<file path="src/rtl/scp_pkg.sv">
// Shared state encodings and parameter defaults for the scp_079_multi block.
package scp_pkg;

    // FSM state codes; 6 and 7 are unused and recover to IDLE.
    localparam logic [2:0] S_IDLE    = 3'd0;
    localparam logic [2:0] S_OK      = 3'd1;
    localparam logic [2:0] S_ATTACK  = 3'd2;
    localparam logic [2:0] S_TAMPER  = 3'd3;
    localparam logic [2:0] S_LOCK    = 3'd4;
    localparam logic [2:0] S_RECOVER = 3'd5;

    // Parameter defaults.
    localparam int TIMER_W_DEF     = 6;
    localparam int N_ALARM_DEF     = 3;
    localparam int T_ATTACK_DEF    = 40;
    localparam int T_ESC_DEF       = 8;
    localparam int T_RECOVER_DEF   = 20;
    localparam int CHEAT_LIMIT_DEF = 3;

endpackage

</file>
<file path="src/rtl/scp_phase_timer.sv">
// Saturating per-phase cycle counter with synchronous clear and hold.
module scp_phase_timer #(
    parameter int TIMER_W = 6
) (
    input  logic               clock,
    input  logic               reset,
    input  logic               clear,
    input  logic               hold,
    output logic [TIMER_W-1:0] count
);

    // Clear wins over hold; counting stops at all ones.
    always_ff @(posedge clock or posedge reset) begin
        if (reset)
            count <= '0;
        else if (clear)
            count <= '0;
        else if (!hold && count != '1)
            count <= count + TIMER_W'(1);
    end

endmodule

</file>
<file path="src/rtl/scp_079_multi.sv">
// Status monitor FSM: tracks green/yellow/red levels through attack,
// tamper, lockdown and recovery phases, drives a thermometer alarm and
// honours a limited number of cheat (override) requests.
module scp_079_multi
    import scp_pkg::*;
#(
    parameter int TIMER_W     = TIMER_W_DEF,
    parameter int N_ALARM     = N_ALARM_DEF,
    parameter int T_ATTACK    = T_ATTACK_DEF,
    parameter int T_ESC       = T_ESC_DEF,
    parameter int T_RECOVER   = T_RECOVER_DEF,
    parameter int CHEAT_LIMIT = CHEAT_LIMIT_DEF
) (
    input  logic               clock,
    input  logic               reset,
    input  logic               green,
    input  logic               yellow,
    input  logic               red,
    input  logic               cheat_in,
    output logic [2:0]         state,
    output logic [TIMER_W-1:0] timer,
    output logic [N_ALARM-1:0] alarm,
    output logic               cheat_out,
    output logic               err
);

    localparam int T_MAX = (1 << TIMER_W) - 1;
    localparam int LVL_W = $clog2(N_ALARM + 1);
    localparam int CNT_W = (CHEAT_LIMIT < 1) ? 1 : $clog2(CHEAT_LIMIT + 1);

    localparam logic [TIMER_W-1:0] ATTACK_LAST  = TIMER_W'(T_ATTACK - 1);
    localparam logic [TIMER_W-1:0] ESC_LAST     = TIMER_W'(T_ESC - 1);
    localparam logic [TIMER_W-1:0] RECOVER_LAST = TIMER_W'(T_RECOVER - 1);
    localparam logic [LVL_W-1:0]   LVL_MAX      = LVL_W'(N_ALARM);
    localparam logic [CNT_W-1:0]   CNT_MAX      = CNT_W'(CHEAT_LIMIT);

    // Phase lengths must be reachable by the saturating timer.
    if (T_ATTACK > T_MAX || T_ESC > T_MAX || T_RECOVER > T_MAX) begin : g_bad_timing
        $error("scp_079_multi: phase length exceeds timer range");
    end

    logic [2:0]         state_d;
    logic [LVL_W-1:0]   level_q, level_d;
    logic [TIMER_W-1:0] esc_q, esc_d;
    logic [CNT_W-1:0]   cheats_q, cheats_d;
    logic [N_ALARM-1:0] alarm_d;
    logic               cheat_d, err_d;
    logic               hold, clear, one_hot;

    assign one_hot = ({green, yellow, red} == 3'b100) ||
                     ({green, yellow, red} == 3'b010) ||
                     ({green, yellow, red} == 3'b001);

    // Lowest (lvl+1) alarm bits set; naturally capped at all ones.
    function automatic logic [N_ALARM-1:0] therm(input logic [LVL_W-1:0] lvl);
        logic [N_ALARM-1:0] t;
        for (int i = 0; i < N_ALARM; i++)
            t[i] = (i <= int'(lvl));
        return t;
    endfunction

    // Next-state, cheat bookkeeping and escalation decisions.
    always_comb begin
        state_d  = state;
        level_d  = level_q;
        esc_d    = esc_q;
        cheats_d = cheats_q;
        cheat_d  = 1'b0;
        err_d    = 1'b0;
        hold     = 1'b0;

        case (state)
            S_IDLE: state_d = S_OK;
            S_OK, S_ATTACK, S_TAMPER, S_LOCK, S_RECOVER: begin
                if (!one_hot) begin
                    // Ambiguous status: flag it and freeze this cycle.
                    err_d = 1'b1;
                    hold  = 1'b1;
                end else if (red) begin
                    state_d = S_LOCK;
                end else begin
                    // Cheats only matter while under attack.
                    if (cheat_in && (state == S_ATTACK || state == S_TAMPER)) begin
                        if (cheats_q < CNT_MAX) begin
                            state_d  = S_RECOVER;
                            cheat_d  = 1'b1;
                            cheats_d = cheats_q + CNT_W'(1);
                        end else begin
                            err_d = 1'b1;
                        end
                    end
                    if (!cheat_d) begin
                        case (state)
                            S_OK:
                                if (yellow) state_d = S_ATTACK;
                            S_ATTACK:
                                if (green)
                                    state_d = S_RECOVER;
                                else if (timer == ATTACK_LAST)
                                    state_d = S_TAMPER;
                            S_TAMPER:
                                if (green) state_d = S_RECOVER;
                            S_LOCK:
                                if (green) state_d = S_RECOVER;
                            S_RECOVER:
                                if (yellow)
                                    state_d = S_ATTACK;
                                else if (timer == RECOVER_LAST)
                                    state_d = S_OK;
                            default: state_d = state;
                        endcase
                    end
                end
            end
            default: state_d = S_IDLE;
        endcase

        // Escalation only runs while staying in TAMPER; leaving resets it.
        if (state_d != S_TAMPER) begin
            level_d = '0;
            esc_d   = '0;
        end else if (state == S_TAMPER && !hold) begin
            if (esc_q == ESC_LAST) begin
                esc_d = '0;
                if (level_q != LVL_MAX)
                    level_d = level_q + LVL_W'(1);
            end else begin
                esc_d = esc_q + TIMER_W'(1);
            end
        end
    end

    assign clear = (state_d != state);

    // Alarm is computed from the next state so it lines up with state.
    always_comb begin
        alarm_d = '0;
        case (state_d)
            S_ATTACK: alarm_d[0] = 1'b1;
            S_TAMPER: alarm_d = therm(level_d);
            S_LOCK:   alarm_d = '1;
            default:  alarm_d = '0;
        endcase
    end

    // All outputs and bookkeeping registered; reset clears everything.
    always_ff @(posedge clock or posedge reset) begin
        if (reset) begin
            state     <= S_IDLE;
            level_q   <= '0;
            esc_q     <= '0;
            cheats_q  <= '0;
            alarm     <= '0;
            cheat_out <= 1'b0;
            err       <= 1'b0;
        end else begin
            state     <= state_d;
            level_q   <= level_d;
            esc_q     <= esc_d;
            cheats_q  <= cheats_d;
            alarm     <= alarm_d;
            cheat_out <= cheat_d;
            err       <= err_d;
        end
    end

    scp_phase_timer #(.TIMER_W(TIMER_W)) u_timer (
        .clock (clock),
        .reset (reset),
        .clear (clear),
        .hold  (hold),
        .count (timer)
    );

endmodule

</file>
<file path="config.mk">
export PLATFORM = ihp-sg13g2
export DESIGN_NAME = scp_079_multi
export DESIGN_NICKNAME = d
export VERILOG_FILES = /design/src/rtl/scp_pkg.sv /design/src/rtl/scp_phase_timer.sv /design/src/rtl/scp_079_multi.sv
export SDC_FILE = /design/constraint.sdc
export NUM_CORES = 1
export LEC_CHECK = 0
export ABC_AREA = 1
export BUFFER_PORTS_ARGS = -buffer_cell sg13g2_buf_4
export CELL_PAD_IN_SITES_DETAIL_PLACEMENT = 0
export CELL_PAD_IN_SITES_GLOBAL_PLACEMENT = 1
export CORE_MARGIN = 24
export CORE_UTILIZATION = 44
export DETAILED_ROUTE_END_ITERATION = 7
export GPL_TIMING_DRIVEN = 0
export PLACE_DENSITY = 0.78
export SYNTH_ARGS = -nofsm -noshare
export SYNTH_HDL_FRONTEND = slang
export SYNTH_SLANG_ARGS = --single-unit
</file>
<file path="constraint.sdc">
create_clock -name clock -period 1.3 [get_ports clock]
set_input_delay 0.13 -clock clock [delete_from_list [all_inputs] [get_ports clock]]
set_output_delay 0.13 -clock clock [all_outputs]
set_load 0.03 [all_outputs]
</file>
Word-level counts from Yosys, hierarchy flattened
Cells that the tools add are included.
- register bits after elaboration: 24
- input port bits: 6
- output and inout port bits: 14
- word-level logic and storage cells: 87
- $add $sub $neg: 4
- order comparisons: 3
- equality and inequality tests: 18
- muxes and demuxes: 39
- bitwise operators: 1
- reduce and logical (&&, ||, !) cells: 14
- operators by type and width (operator ; count):
    $mux W3 ; 11
    $mux W6 ; 5
    $mux W1 ; 16
    $eq A3 B2 Y1 const B ; 5
    $add A6 B1 Y6 const B ; 2
    $eq A3 B3 Y1 const B ; 4
    $pmux W3 S4 ; 1
    $mux W2 ; 4
    $eq A3 B1 Y1 const B ; 2
    $eq A6 B3 Y1 const B ; 1
    $eq A6 B5 Y1 const B ; 1
    $eq A6 B6 Y1 const B ; 1
    $ne A6 B6 Y1 const B ; 1
    $pmux W3 S2 ; 1
    $reduce_and A5 Y1 ; 1
    $reduce_or A5 Y1 ; 1
    $add A2 B1 Y2 const B ; 2
    $pmux W2 S2 ; 1
    $reduce_bool A2 Y1 ; 2
    $logic_and A1 B1 Y1 ; 3
    $logic_not A3 Y1 ; 1
    $logic_or A1 B1 Y1 ; 3
    $ne A3 B2 Y1 const B ; 1
    $ne A3 B3 Y1 ; 1
    other kinds (8) ; 8

Longest topological paths before layout
- depth in word-level cells: 15
- gate-level depth with buffers: 13
- mapped depth without buffers: 13

Cells and area by module
From an unflattened synthesis, not the netlist that was laid out.
- cells, all modules: 179
- area, all modules: 2505.7 um^2
- modules (own cells, without submodules) (module ; instances ; cells an instance ; area an instance (um^2) ; sequential area each (um^2)):
    scp_079_multi ; 1 ; 133 ; 1885.2 ; 881.8
    scp_phase_timer ; 1 ; 46 ; 620.5 ; 293.9

Worst setup path after synthesis
Ideal clock, no wire load.
- kind: register -> register
- from: reg state[1]
- to: reg u_timer.count[0]
- library setup time: 133 ps
- data arrival time: 1100 ps
- data required time: 1167 ps
- setup slack: 67 ps
- stages on the path, launching flop included: 10
- buffers on the path: 0
- period minus slack after synthesis: 1233 ps
- cells stage by stage: dfrbpq_1 -> nand2_2 -> nor2b_2 -> nand2_2 -> nand3_1 -> nand2_1 -> nand2_1 -> nand3_1 -> xnor2_1 -> nor3_1
- word-level cells in the longest chain between the ends: 13
- elaborated cells between the ends (all ways): 33
- classes of those cells: eq/ne: 6; mux: 19; reduce/logical: 8
- ends and longest elaborated chain (item ; RTL line ; text):
    start: declaration ; scp_079_multi.sv:20 ; output logic [2:0] state,
    start signal: assignment ; scp_079_multi.sv:157 ; state <= state_d;
    $eq A3 B2 Y1 ; scp_079_multi.sv:72, scp_079_multi.sv:83, scp_079_multi.sv:93 ;
    $logic_or A1 B1 Y1 ; scp_079_multi.sv:83 ; if (cheat_in && (state == S_ATTACK || state == S_TAMPER)) begin
    $logic_and A1 B1 Y1 ; scp_079_multi.sv:83 ;
    $mux W3 / $mux W1 (equally long branches) ; scp_079_multi.sv:83 ;
    $mux W3 (tied with other cells) ; scp_079_multi.sv:99 ; else if (timer == ATTACK_LAST)
    $mux W3 (tied with other cells) ; scp_079_multi.sv:97 ; if (green)
    $pmux W3 S4 / $mux W1 (equally long branches) ; scp_079_multi.sv:93, scp_079_multi.sv:72 ;
    $mux W3 ; scp_079_multi.sv:92 ; if (!cheat_d) begin
    $mux W3 ; scp_079_multi.sv:79 ; end else if (red) begin
    $mux W3 ; scp_079_multi.sv:75 ; if (!one_hot) begin
    $pmux W3 S2 ; scp_079_multi.sv:72 ; case (state)
    $ne A3 B3 Y1 ; scp_079_multi.sv:133 ; assign clear = (state_d != state);
    $mux W6 / $reduce_bool A2 Y1 (equally long branches) ; n/a ;
    end signal: assignment ; scp_phase_timer.sv:19 ; count <= count + TIMER_W'(1);
    end: declaration ; scp_phase_timer.sv:9 ; output logic [TIMER_W-1:0] count
Parallel ways exist; a longest one is shown, timed or not. The select of a mux whose other input is x is not followed.
A chain may end at the register's enable or synchronous reset.

Final worst setup path
- from: reg state[1]
- to: reg u_timer.count[1]
The elaborated chain is that of the path after synthesis.

==> impl_metrics.json <==
{
  "slew-limit-headroom": 0.895,
  "grt_overflow": 0,
  "cts-hold-fix-buffers": 0,
  "hold_end": "err$_DFF_PP0_",
  "p_leak_nw": 151,
  "cts_buffers": 5,
  "slew_viol_final": 0,
  "layout.nets": 238,
  "synthMuxAreaShare": 0,
  "placed_cell_area_sq_um": 2830,
  "placement.io_buffers": 19,
  "yosys_register_bits": 24,
  "drive_above_1_share": 0.343,
  "drc": 0,
  "fillCellCount": 316,
  "cts_tree": "done",
  "violations": "setup timing",
  "syn_area_sq_um": 2520,
  "intPower_mw": 1.74,
  "grt_pass1_wl_mm": 7.39,
  "synth_area_leaders": "dfrbpq_1, nand2_1, nor2_1",
  "first_iter_violations": 56,
  "setup_viol": 1,
  "initial_core_util": 0.466,
  "post_drt_via_cell_ratio": 5.72,
  "wirelength_mm": 5.00,
  "rsz0062_at_grt": "yes",
  "dr_wl_metal3_mm": 2.01,
  "cts_sinks": 24,
  "antenna_found_initial": 0,
  "antenna_cells": 0,
  "fin_ws_ns": -0.00716,
  "fin_skew_ns": 0.00170,
  "worstMarginPinSlew_ns": 0.262,
  "crit_arrival_ns": 1.37,
  "drtPass1Iterations": 4,
  "outcome": "complete, but fails checks",
  "grt_pass1_vias": 1277,
  "ys.warnings.count": 1,
  "yosysTopAreaCell": "dfrbpq_1",
  "yosysSeqAreaShare": 0.467,
  "clock_latency_ns": 0.19,
  "htreeDepth": 2,
  "ys.flop_type": "dfrbpq_1",
  "ir_drop_uv": 5460,
  "synth-xor-area-share": 0.0461,
  "top_layer_used": "Metal4",
  "critPathRequiredTime_ns": 1.36,
  "wl_per_cell_um": 21.7,
  "reg2reg_slack_ns": -0.007,
  "cp_max_fo": 7,
  "switching_share": 0.326,
  "hold_ws_ns": 0.129,
  "timing.final.crit_share": 1.01,
  "min_from": "red",
  "yosys.area_share.simple": 0.381,
  "max_cap_violations": 0,
  "ff2ff_path_depth": 12,
  "syn_inst": 178,
  "ys_types": 24,
  "postSynthAreaPerCell_sq_um": 14.2,
  "endpoint_kind": "flip-flop",
  "die-area_sq_um": 15300,
  "startpoint_type": "flip-flop",
  "holdPathStages": 2,
  "synth_top_area_share": 0.467,
  "wl_metal4_um": 131,
  "synth_comb_area_leader": "simple AND/OR/NAND/NOR gates",
  "final_core_util": 0.598,
  "dp_hpwl_mm": 3.55,
  "hold_viol": 0,
  "n_tap_cell": 0,
  "rows": 19,
  "clkPwrFrac": 0.114,
  "r2r-start": "state[1]$_DFF_PP0_",
  "clockBufferDepth": 2,
  "critical-path-max-stage-delay_ns": 0.20,
  "root_buffer": "buf_4",
  "core_sq_um": 5410,
  "p_sw_uw": 840,
  "path_common_cell": "nand2_2",
  "cpMaxStageDelayCell": "dfrbpq_2",
  "pin_count": 20,
  "drv_fanout": 0,
  "syn_nets": 184,
  "fin_crit_ns": 1.31,
  "fmax_mhz": 765,
  "path_clk_slew_ns": 0.04,
  "gp_congestion": 0.489,
  "grt_max_degree": 9,
  "critPathKind": "reg2reg",
  "grt_usage": 0.0424,
  "final_area_sq_um": 3240,
  "power_density_nw_per_um2": 797,
  "die_h_um": 124,
  "wl_metal2_mm": 2.85,
  "r2r-end": "u_timer.count[1]$_DFFE_PP0P_",
  "drtAntennaViolNets": 0,
  "power_frac_seq": 0.494,
  "synth_compound_area_frac": 0.0540,
  "die_w_um": 124,
  "area_delta_synth_final_pct": 28.4,
  "hold_path_class": "in2reg",
  "crit_chain": "buf_8 > nand2_2 > nor2b_2 > buf_2 > a21oi_2 > nand2_2 > nor2_2 > nand2_1 > nand3_1 > xnor2_1 > buf_4 > nor3_2",
  "share_comb_of_total_power": 0.392,
  "vias": 1315
}
==> what timing repair did <==
item                       4_1_cts  5_1_grt
cloned                           0        0
setup buffers                    5       19
pin swaps                        2       14
gates resized for setup          6       30
setup endpoints to repair       17       17
==> layer usage <==
layer / GRT usage / up-vias
Metal5: 0 / -
Metal2: 0.107 / 592
Metal1: - / 699
Metal3: 0.0668 / 24
Metal4: 0 / 0
==> layout by cell type, fill, tap and decap left out, types with 2 or more instances in the layout <==
| master | Yosys | layout |
|---|---|---|
| nor3_1 | 14 | 4 |
| inv_1 | 19 | 17 |
| nor2_2 | 3 | 7 |
| buf_4 | 0 | 25 |
| nor3_2 | 1 | 11 |
| nor2b_2 | 2 | 2 |
| buf_1 | 0 | 24 |
| xnor2_1 | 7 | 7 |
| nand2_1 | 29 | 21 |
| dfrbpq_1 | 24 | 17 |
| nand2b_1 | 9 | 9 |
| nor2_1 | 22 | 18 |
| a21oi_2 | 1 | 2 |
| a21oi_1 | 8 | 7 |
| nand3_1 | 16 | 16 |
| o21ai_1 | 4 | 4 |
| inv_2 | 0 | 2 |
| dfrbpq_2 | 0 | 7 |
| nand2_2 | 10 | 18 |
| buf_2 | 0 | 2 |
==> through the flow <==
step                      total power [mW]  worst slack [ns]  setup TNS, ns  cells
after floorplan                       1.79            0.0671              0    178
after global placement                2.05           -0.0840         -0.548    197
after detailed placement              2.06            -0.180          -1.70    202
after CTS                             2.43           0.00208              0    212
after global routing                  2.72           -0.0785         -0.541    230
final                                 2.58          -0.00716       -0.00716    230
==> kinds of logic after synthesis <==
kind of cell / count (synthesis)
compound gates: 14
xor+xnor: 8
buf+inv: 21
flops: 24
simple gates: 111
==> layout make-up <==
class	count	area (sq um)	area share
multi-input combinational	133	1330	0.412
sequential	24	1190	0.367
clock buffer	5	72.6	0.0224
timing repair buffer	47	506	0.156
inverter	21	136	0.0420
==> flip-flops by register name, summed over array words and instances, names as in the netlist <==
name,cells
cheats_q,2
err,1
cheat_out,1
state,3
u_timer.count,6
esc_q,6
alarm,3
level_q,2
==> power by group through the flow <==
| stage | Sequential (mW) | Clock, mW | Combinational [mW] |
|---|---|---|---|
| global route | 1.28 | 0.329 | 1.11 |
| global placement | 1.28 | 0 | 0.765 |
| CTS | 1.27 | 0.305 | 0.851 |
| finish | 1.27 | 0.295 | 1.01 |
| detailed placement | 1.28 | 0 | 0.786 |
| floorplan | 1.36 | 0 | 0.428 |
==> Yosys cell counts, types with 2 or more instances <==
master	instances
a21oi_1	8
dfrbpq_1	24
inv_1	19
nand2_1	29
nand2_2	10
nand2b_1	9
nand3_1	16
nor2_1	22
nor2_2	3
nor2b_2	2
nor3_1	14
o21ai_1	4
xnor2_1	7
==> worst max path at each step <==
stage / startpoint / to / slack (ns) / depth (start not counted)
global placement: state[1]$_DFF_PP0_ / u_timer.count[3]$_DFFE_PP0P_ / -0.08 / 9
floorplan: state[1]$_DFF_PP0_ / u_timer.count[0]$_DFFE_PP0P_ / 0.07 / 9
detailed placement: state[1]$_DFF_PP0_ / u_timer.count[2]$_DFFE_PP0P_ / -0.18 / 10
finish: state[1]$_DFF_PP0_ / u_timer.count[1]$_DFFE_PP0P_ / -0.007 / 12
global route: state[1]$_DFF_PP0_ / u_timer.count[1]$_DFFE_PP0P_ / -0.08 / 12
CTS: state[2]$_DFF_PP0_ / u_timer.count[2]$_DFFE_PP0P_ / 0.002 / 10
==> worst max-delay path, delay by kind of cell, from the launching register on <==
kind | cells | cell delay (ns)
AO/OA/AOI/OAI | 1 | 0.07
XOR/XNOR | 1 | 0.12
buffers and inverters | 3 | 0.30
flip-flops | 1 | 0.20
AND/OR/NAND/NOR | 7 | 0.49
Note: power is estimated with default switching activity, not from simulation.
